===== src/rtl/bit_serializer.sv =====
// Parallel-to-serial converter: W-bit words in on valid/ready, one bit per clock out with a bit-valid qualifier.
// Latency: first bit appears one cycle after accept; back-to-back frames run with no idle bit between them.
// Backpressure: din_ready = ~hold_full (registered only); en=0 freezes the bit position without dropping data.
//
// Ports:
//   clk, rst_n            clock (rising edge), asynchronous active-low reset
//   din, din_valid        parallel word and its valid
//   din_ready             a word can be accepted this cycle (holding buffer empty)
//   en                    shift enable; 0 holds the current bit and drops x_valid
//   x_out, x_valid        serial bit and its qualifier
//   frame_done            one-cycle pulse on the last bit of a frame
//   busy                  a frame is shifting or a word is held
module bit_serializer #(
    parameter int W          = 8,
    parameter bit MSB_FIRST  = 1'b1,
    parameter bit IDLE_LEVEL = 1'b0
) (
    input  logic         clk,
    input  logic         rst_n,
    input  logic [W-1:0] din,
    input  logic         din_valid,
    output logic         din_ready,
    input  logic         en,
    output logic         x_out,
    output logic         x_valid,
    output logic         frame_done,
    output logic         busy
);

    localparam int            CW   = $clog2(W);
    localparam logic [CW-1:0] LAST = CW'(W - 1);

    typedef enum logic {IDLE, SHIFT} state_t;

    state_t         state_q,     state_d;
    logic [W-1:0]   shreg_q,     shreg_d;
    logic [CW-1:0]  bit_cnt_q,   bit_cnt_d;
    logic [W-1:0]   hold_q,      hold_d;
    logic           hold_full_q, hold_full_d;

    logic accept;
    logic in_shift;
    logic last_bit;
    logic cur_bit;

    always_comb begin
        accept   = din_valid & ~hold_full_q;
        in_shift = (state_q == SHIFT);
        last_bit = in_shift & en & (bit_cnt_q == LAST);
        cur_bit  = MSB_FIRST ? shreg_q[W-1] : shreg_q[0];

        din_ready  = ~hold_full_q;
        x_out      = in_shift ? cur_bit : IDLE_LEVEL;
        x_valid    = in_shift & en;
        frame_done = last_bit;
        busy       = in_shift | hold_full_q;
    end

    always_comb begin
        state_d     = state_q;
        shreg_d     = shreg_q;
        bit_cnt_d   = bit_cnt_q;
        hold_d      = hold_q;
        hold_full_d = hold_full_q;

        case (state_q)
            IDLE: begin
                if (accept) begin
                    shreg_d   = din;
                    bit_cnt_d = '0;
                    state_d   = SHIFT;
                end
            end
            SHIFT: begin
                if (en) begin
                    if (bit_cnt_q == LAST) begin
                        bit_cnt_d = '0;
                        if (hold_full_q) begin
                            shreg_d     = hold_q;
                            hold_full_d = 1'b0;
                        end else if (accept) begin
                            // Bypass: the new word goes straight into the shifter.
                            shreg_d = din;
                        end else begin
                            state_d = IDLE;
                        end
                    end else begin
                        shreg_d   = MSB_FIRST ? {shreg_q[W-2:0], 1'b0}
                                              : {1'b0, shreg_q[W-1:1]};
                        bit_cnt_d = bit_cnt_q + 1'b1;
                    end
                end
                // Any accept other than the last-bit bypass parks the word.
                if (accept && !last_bit) begin
                    hold_d      = din;
                    hold_full_d = 1'b1;
                end
            end
            default: state_d = IDLE;
        endcase
    end

    always_ff @(posedge clk or negedge rst_n) begin
        if (!rst_n) begin
            state_q     <= IDLE;
            shreg_q     <= '0;
            bit_cnt_q   <= '0;
            hold_q      <= '0;
            hold_full_q <= 1'b0;
        end else begin
            state_q     <= state_d;
            shreg_q     <= shreg_d;
            bit_cnt_q   <= bit_cnt_d;
            hold_q      <= hold_d;
            hold_full_q <= hold_full_d;
        end
    end

endmodule


===== config.mk =====
export PLATFORM = ihp-sg13g2
export DESIGN_NAME = bit_serializer
export DESIGN_NICKNAME = d
export VERILOG_FILES = /design/src/rtl/bit_serializer.sv
export SDC_FILE = /design/constraint.sdc
export NUM_CORES = 1
export LEC_CHECK = 0
export BUFFER_PORTS_ARGS = -buffer_cell sg13g2_buf_4
export CAP_MARGIN = 20
export CELL_PAD_IN_SITES_DETAIL_PLACEMENT = 1
export CELL_PAD_IN_SITES_GLOBAL_PLACEMENT = 2
export CORE_MARGIN = 22
export CORE_UTILIZATION = 43
export CTS_BUF_LIST = sg13g2_buf_4 sg13g2_buf_8
export CTS_CLUSTER_DIAMETER = 150
export DETAILED_ROUTE_END_ITERATION = 8
export PLACE_DENSITY_LB_ADDON = 0.15
export SYNTH_ARGS = -nofsm -noshare
export SYNTH_HDL_FRONTEND = slang
export SYNTH_SLANG_ARGS = --single-unit
export TNS_END_PERCENT = 30

===== constraint.sdc =====
create_clock -name clk -period 2.7 [get_ports clk]
set_input_delay 0.135 -clock clk [delete_from_list [all_inputs] [get_ports clk]]
set_output_delay 0.135 -clock clk [all_outputs]
set_load 0.03 [all_outputs]

==> results.toml, run 1 <==
[critical_path]
critPathRequiredTime_ps = 2780
critPathKind = "flop to flop"
cp.buffers_inverters = 0
r2r-start = "hold_full_q"
crit_path_cell_trace = "nand2b_1, a221oi_1, mux2_1"
rrSetupSlack_ps = 1440
rr_worst_depth = 3
cpPeakStageDelay_ps = 460
cpLargestDelayFamily = "compound AO/OA/AOI/OAI gates"
startpoint_type = "flop"
worstPathMaxFanout = 8
crit_arrival_ps = 1340
end_kind = "flop"
worstReg2RegEnd = "shreg_q[1]"
cp_slowest_cell = "a221oi_1"

[power_and_ir_drop]
ir_drop_v = 0.00344
netSwitchingFraction_pct = 29.1
combPwrFrac_pct = 36.1
p_switching_uw = 381
clkPwrFrac_pct = 11.1
pwr-share-seq_pct = 52.8
powerDensity_nw_per_um2 = 554
internal_power_uw = 930
power.leakage_uw = 0.147

[clocking]
cts_hold_buffers = 0
clockRootBuffer = "buf_4"
htree_levels = 2
clock-sinks = 21
clk_latency_ps = 190
clockBufferDepth = 2
cts_tree = "done"
postCtsSetupBuffers = 0
clk_pin_slew_ps = 40
cts_inserted_buffers = 5
post_cts_resized = 0

[cells_and_area]
nets = 156
antenna_cells = 0
drive_above_1_share_pct = 15.9
syn_to_final_growth_pct = 13.8
fill_cells = 317
design_area_um2 = 2370

[synthesis]
synth_ff_type = "dfrbpq_1"
synth_fp_nets = 130
synth_top_cell_area_share_pct = 49.4
ys_warn_count = 1
yosys.area.top_type = "dfrbpq_1"
yosysMostFrequentCell = "dfrbpq_1"
syn_area_per_cell_um2 = 17.6
synth_cell_types = 24
ys_seq_elements = 21
postSynthCellCount = 118
synth.top_cells.by_area = "dfrbpq_1 49%, mux2_1 9.6%, o21ai_1 5.7%, nand3b_1 4.3%, a21o_1 3.7%"
synthesis.area_um2 = 2080
synth.cells.most_frequent = "21 x dfrbpq_1, 13 x o21ai_1, 11 x mux2_1"
yosysSeqAreaShare_pct = 49.4

[drt]
wl_um = 3960
first_iter_violations = 31
first_pass_iters = 4
wl_per_cell_um = 27.3
ant_nets = 0
routed_via_density = 6.47
routed-via-count = 938
drc = 0

[global_route]
grt_pass1_vias = 1023
antenna_found_initial = 0
grt_pass1_wl_um = 6540
overflow = 0
grt_max_degree = 9
grt_use_total_pct = 4.84

[sta]
maxSlewViolCount = 0
slew_headroom_pct = 80.7
hold_viol = 0
finalCritPeriodShare_pct = 46.7
setup_viol = 0
hold_ws_ps = 133
timing.setup.tns_ps = 0
skew_ps = 1.35
fmax_ghz = 0.793
rsz0062_at_grt = "false"
fin_crit_ps = 1260
worst_pin_slew_ps = 483
drv_fanout = 0

[floorplan]
dieArea_um2 = 12900
nWellTaps = 0
die_h_um = 114
initial_core_util_pct = 44.3
die_w_um = 114
row_count = 18
coreArea_um2 = 4700
num_io_pins = 17

[place]
gp_congestion = 0.475
hpwl_um = 3070
place_area_um2 = 2280
port_buffers = 16

[run]
maxCapViolations = 0

[hold_path]
min_path_type = "input pin to flop"
min_from = "din[5]"
worstHoldEndpoint = "hold_q[5]"
whs_path_depth = 2

[outcome]
status = "completed"
-- power by group through the flow --
stage | Combinational [uW] | Clock [uW] | Sequential (uW)
after global placement | 471 | 0 | 693
after detailed placement | 478 | 0 | 698
after CTS | 482 | 148 | 693
after floorplan | 383 | 0 | 674
final | 474 | 145 | 692
after global routing | 528 | 162 | 705
-- worst max-delay path by stage --
stage | end | cells past startpoint | from
global route | hold_q[3] | 5 | bit_cnt_q[0]
floorplan | shreg_q[1] | 5 | bit_cnt_q[0]
CTS | shreg_q[1] | 3 | hold_full_q
finish | shreg_q[1] | 3 | hold_full_q
detailed placement | shreg_q[1] | 3 | hold_full_q
global placement | shreg_q[1] | 3 | hold_full_q
-- through the flow --
step	setup WS [ps]	instances	power, uW	utilization (%)
after floorplan	1780	118	1060	-
after global placement	1410	137	1160	48.5
after detailed placement	1410	137	1180	48.5
after CTS	1400	145	1320	50.3
after global routing	1340	145	1390	50.3
final	1440	145	1310	50.3
-- registers in the layout, indices dropped and copies added (netlist names) --
register / count
shreg_q: 8
hold_q: 8
bit_cnt_q: 3
hold_full_q: 1
in_shift: 1
-- final cells by class --
cell class	count	area (um2)	area share, %
flip-flops and latches	21	1030	43.4
repair buffers	26	305	12.9
inverters	5	27.2	1.15
clock buffers	5	72.6	3.07
clock inverters	3	16.3	0.690
multi-input cells	85	918	38.8
-- per-layer routing --
layer	GRT usage, %	vias to the layer above	wire length [um]
Metal1	-	483	-
Metal2	13.0	444	2240
Metal3	7.16	11	1680
Metal4	0	0	37
Metal5	0	-	0
-- logic make-up after synthesis --
| logic type | synth area share, % |
|---|---|
| mux | 9.59 |
| xor+xnor | 0.697 |
| compound gates | 13.3 |
| flops | 49.4 |
| buf+inv | 6.45 |
| simple gates | 20.5 |
-- cell usage in the layout (no fill, tap or decap), types with 2 or more instances in the layout --
master,count
nor2_1,10
a21oi_1,6
nand2b_1,3
nor2b_1,2
a221oi_1,2
dfrbpq_1,21
nor3_1,6
nand2_1,6
buf_1,10
nand3_1,7
mux2_1,11
nand3b_1,7
o21ai_1,13
buf_4,21
a21o_1,6
inv_1,8
Note: power is estimated with default switching activity, not from simulation.
==> run 2: changes to the inputs <==
--- a/config.mk
+++ b/config.mk
@@ -10,7 +10,7 @@
 export CELL_PAD_IN_SITES_DETAIL_PLACEMENT = 1
 export CELL_PAD_IN_SITES_GLOBAL_PLACEMENT = 2
 export CORE_MARGIN = 22
-export CORE_UTILIZATION = 43
+export CORE_UTILIZATION = 39
 export CTS_BUF_LIST = sg13g2_buf_4 sg13g2_buf_8
 export CTS_CLUSTER_DIAMETER = 150
 export DETAILED_ROUTE_END_ITERATION = 8
==> constraint.sdc (replaced) <==
create_clock -name clk -period 1.2 [get_ports clk]
set_input_delay 0.06 -clock clk [delete_from_list [all_inputs] [get_ports clk]]
set_output_delay 0.06 -clock clk [all_outputs]
set_load 0.03 [all_outputs]
==> results.toml, run 2 (synthesized netlist as in run 1, its figures left out) <==
[cells_and_area]
fill_cells = 363
layout_common_cells = "21 x dfrbpq_1, 21 x buf_4, 13 x o21ai_1"
top_regs = "hold_q: 8 flops, shreg_q: 8 flops, bit_cnt_q: 3 flops"
antenna_cells = 0
design_area_um2 = 2400
nets = 158
drive_above_1_share_pct = 17.0
syn_to_final_growth_pct = 15.3

[drt]
drc = 0
routed-via-count = 931
wl_um = 4000
ant_nets = 0
wl_per_cell_um = 27.2
first_pass_iters = 4
routed_via_density = 6.33
first_iter_violations = 46

[place]
dp_slack_ps = 165
port_buffers = 16
place_area_um2 = 2310
gp_congestion = 0.494
hpwl_um = 3060

[clocking]
clk_latency_ps = 200
clk_pin_slew_ps = 40
htree_levels = 2
cts_tree = "done"
cts_inserted_buffers = 5
clockBufferDepth = 2
clock-sinks = 21
clockRootBuffer = "buf_4"

[critical_path]
worstReg2RegEnd = "shreg_q[4]"
critPathRequiredTime_ps = 1140
rrSetupSlack_ps = 160
r2r-start = "bit_cnt_q[0]"
critPathKind = "flop to output port"
crit_start = "in_shift"
crit_arrival_ps = 1030
end_kind = "output port"
worstPathMaxFanout = 8
rr_worst_depth = 5
startpoint_type = "flop"
crit_path_end = "frame_done"

[sta]
setup_slack_ps = 111
worst_pin_slew_ps = 241
finalCritPeriodShare_pct = 90.7
slew_headroom_pct = 90.4
setup_viol = 0
rsz0062_at_grt = "false"
timing.setup.tns_ps = 0
skew_ps = 3.06
fmax_ghz = 0.918
hold_viol = 0
maxSlewViolCount = 0
fin_crit_ps = 1090
drv_fanout = 0
hold_ws_ps = 59.0

[global_route]
grt_pass1_vias = 1055
grt_util_metal3_pct = 7.32
grt_use_metal4_pct = 0
grt_max_degree = 9
overflow = 0
grt_pass1_wl_um = 6790
grt_use_total_pct = 4.62
use_metal2_pct = 11.7
antenna_found_initial = 0
top_usage_layer = "Metal2"

[power_and_ir_drop]
power.leakage_uw = 0.177
powerDensity_nw_per_um2 = 1240
ir_drop_v = 0.00552

[floorplan]
coreArea_um2 = 5240
dieArea_um2 = 13700
die_h_um = 117
die_w_um = 117
nWellTaps = 0
initial_core_util_pct = 39.7
row_count = 19
num_io_pins = 17

[hold_path]
min_path_type = "input pin to flop"
min_from = "din[7]"

[run]
maxCapViolations = 0

[outcome]
status = "completed"
[run 2: cell types whose count changed in the layout (fill, tap and decap cells not counted), sizes merged]
cell	change
buf	+2
[run 2: worst max-delay path, cell delays in order (launching register included)]
cell	delay, ps
dfrbpq_1	270
buf_2	160
nand2_1	110
nor2_1	140
buf_4	160
[run 2: metal layers]
| layer | wire length, um | part of all wire (%) |
|---|---|---|
| Metal5 | 0 | 0 |
| Metal4 | 46 | 1.1 |
| Metal3 | 1830 | 46 |
| Metal2 | 2130 | 53 |
[run 2: power breakdown]
part,switching (uW),internal [uW],total (uW)
logic,539,539,1080
registers,152,1410,1560
clock network,177,161,339
total,868,2110,2980
[run 2: area by class of cell]
class                      instances  area (um2)  share of cell area, %
sequential                        21        1030                   42.9
multi-input combinational         85         918                   38.2
timing repair buffer              28         337                   14.1
clock buffer                       5        72.6                   3.02
inverter                           5        27.2                   1.13
clock inverter                     3        16.3                  0.680
[run 2: worst min-delay path by stage]
stage / endpoint / slack (ps) / cells past startpoint
after global placement: shreg_q[0] / 260 / 2
final: hold_q[7] / 60 / 2
after global routing: hold_q[7] / 40 / 2
after floorplan: shreg_q[0] / 140 / 1
after detailed placement: shreg_q[0] / 260 / 2
after CTS: hold_q[1] / 50 / 2
[run 2: repair_timing]
item / in CTS / in global routing
resized for setup: 0 / 1
hold buffers: 0 / 0
setup buffers: 0 / 0
endpoints found under the setup margin: 0 / 1
[run 2: metrics by stage]
step,utilization (%),std cells,total power (uW)
after floorplan,-,118,2380
after global placement,44.1,139,2630
after detailed placement,44.1,139,2650
after CTS,45.8,147,3000
after global routing,45.8,147,3180
final,45.8,147,2980
==> run 3: changes to the inputs <==
--- a/config.mk
+++ b/config.mk
@@ -5,12 +5,13 @@
 export SDC_FILE = /design/constraint.sdc
 export NUM_CORES = 1
 export LEC_CHECK = 0
+export ABC_AREA = 1
 export BUFFER_PORTS_ARGS = -buffer_cell sg13g2_buf_4
 export CAP_MARGIN = 20
 export CELL_PAD_IN_SITES_DETAIL_PLACEMENT = 1
 export CELL_PAD_IN_SITES_GLOBAL_PLACEMENT = 2
 export CORE_MARGIN = 22
-export CORE_UTILIZATION = 39
+export CORE_UTILIZATION = 36
 export CTS_BUF_LIST = sg13g2_buf_4 sg13g2_buf_8
 export CTS_CLUSTER_DIAMETER = 150
 export DETAILED_ROUTE_END_ITERATION = 8
==> results.toml, run 3 <==
[critical_path]
end_kind = "output port"
critPathKind = "flop to output port"
crit_start = "in_shift"
rrSetupSlack_ps = 200
worstReg2RegEnd = "shreg_q[6]"
critPathRequiredTime_ps = 1140
crit_arrival_ps = 970
worstPathMaxFanout = 7
startpoint_type = "flop"
rr_worst_depth = 7
r2r-start = "bit_cnt_q[0]"

[clocking]
clk_pin_slew_ps = 50
clock-sinks = 21
postCtsSetupBuffers = 0
htree_levels = 2
clockBufferDepth = 2
clk_latency_ps = 190
cts_inserted_buffers = 5
cts_tree = "done"
post_cts_resized = 0
cts_hold_buffers = 0
clockRootBuffer = "buf_4"

[sta]
fmax_ghz = 0.975
skew_ps = 7.24
setup_slack_ps = 175
slew_headroom_pct = 90.8
rsz0062_at_grt = "false"
drv_fanout = 0
fin_crit_ps = 1030
worst_pin_slew_ps = 231
maxSlewViolCount = 0
finalCritPeriodShare_pct = 85.4
hold_viol = 0
timing.setup.tns_ps = 0
setup_viol = 0

[synthesis]
yosysSeqAreaShare_pct = 47.9
syn_area_per_cell_um2 = 13.2
ys_warn_count = 1
synth_top_cell_area_share_pct = 47.9
synth.top_cells.by_area = "dfrbpq_1 48%, nand2_1 16%, nor2_1 8.1%, nand3_1 6.8%, inv_1 4.8%"
postSynthCellCount = 162
yosys.area.top_type = "dfrbpq_1"
synth.cells.most_frequent = "48 x nand2_1, 24 x nor2_1, 21 x dfrbpq_1"
ys_seq_elements = 21
yosysMostFrequentCell = "nand2_1"
synthesis.area_um2 = 2150
synth_fp_nets = 174
synth_cell_types = 18
synth_ff_type = "dfrbpq_1"

[global_route]
grt_pass1_vias = 1159
grt_max_degree = 9
antenna_found_initial = 0
overflow = 0
grt_use_total_pct = 4.38
grt_pass1_wl_um = 6910

[place]
hpwl_um = 3300
gp_congestion = 0.474
dp_slack_ps = 208
port_buffers = 16
place_area_um2 = 2410

[floorplan]
dieArea_um2 = 14700
die_w_um = 121
num_io_pins = 17
initial_core_util_pct = 37.0
row_count = 20
coreArea_um2 = 5810
die_h_um = 121
nWellTaps = 0

[cells_and_area]
nets = 204
syn_to_final_growth_pct = 16.4
top_regs = "hold_q: 8 flops, shreg_q: 8 flops, bit_cnt_q: 3 flops"
antenna_cells = 0
final_common_cell = "nand2_1"
design_area_um2 = 2500
layout_common_cells = "48 x nand2_1, 24 x nor2_1, 22 x inv_1"
drive_above_1_share_pct = 15.5
post-route-util_pct = 43.0

[power_and_ir_drop]
ir_drop_v = 0.00569
powerDensity_nw_per_um2 = 1100
power.leakage_uw = 0.198

[run]
maxCapViolations = 0

[hold_path]
whs_path_depth = 3
min_path_type = "input pin to flop"
worstHoldEndpoint = "hold_q[4]"
min_from = "din[4]"

[outcome]
status = "completed"

[drt]
first_iter_violations = 14
metal4WireLength_um = 23
ant_nets = 0
metal3WireLength_um = 1820
top_layer = "Metal4"
routed-via-count = 1016
wl_metal2_um = 2220
drc = 0
wl_um = 4050
routed_via_density = 5.26
first_pass_iters = 4
wl_per_cell_um = 21.0
==> run 3: cell count changes in the layout (fill, tap and decap cells not counted), moves of 6 or more <==
cell,previous run,this run
nand2_1,6,48
o21ai_1,13,2
mux2_1,11,0
inv_1,8,22
nor2_1,10,24
nand3_1,7,16
a21o_1,6,0
nand3b_1,7,0
==> run 3: power breakdown <==
part | switching, uW | internal, uW
logic | 536 | 388
clock network | 163 | 161
registers | 115 | 1380
==> run 3: kinds of logic (layout without fill, tap and decap cells) <==
family	after synthesis	count (layout)	share of synthesized area, %
simple gates	109	109	40.5
flops	21	21	47.9
buf+inv	25	56	8.28
compound gates	7	7	3.30
==> run 3: cell type report <==
| class | count | area (um2) |
|---|---|---|
| clock buffers | 5 | 72.6 |
| inverters | 22 | 136 |
| clock inverters | 3 | 16.3 |
| repair buffers | 26 | 305 |
| multi-input cells | 116 | 940 |
| fillers | 441 | 3310 |
| flip-flops and latches | 21 | 1030 |
==> run 3: worst max-delay path: stages (launching register included) <==
cell,delay (ps)
dfrbpq_1,270
nand2_1,200
nor2_1,150
buf_4,150
==> run 3: worst max-delay path by stage <==
stage | end | slack [ps]
floorplan | hold_full_q | 240
global placement | shreg_q[3] | 230
detailed placement | shreg_q[4] | 210
CTS | frame_done | 130
global route | frame_done | 40
finish | frame_done | 170
==> run 3: stage by stage <==
stage / hold WS, ps / total power, uW / std cells
6_report: 27.0 / 2740 / 193
5_1_grt: 18.6 / 2950 / 193
4_1_cts: 21.0 / 2790 / 193
3_5_place_dp: 231 / 2450 / 185
3_3_place_gp: 227 / 2430 / 185
2_1_floorplan: 157 / 2170 / 162
==> run 3: layer usage <==
metal	track usage, %	vias to the layer above
Metal5	0	-
Metal4	0	0
Metal3	6.83	2
Metal2	11.3	438
Metal1	-	576
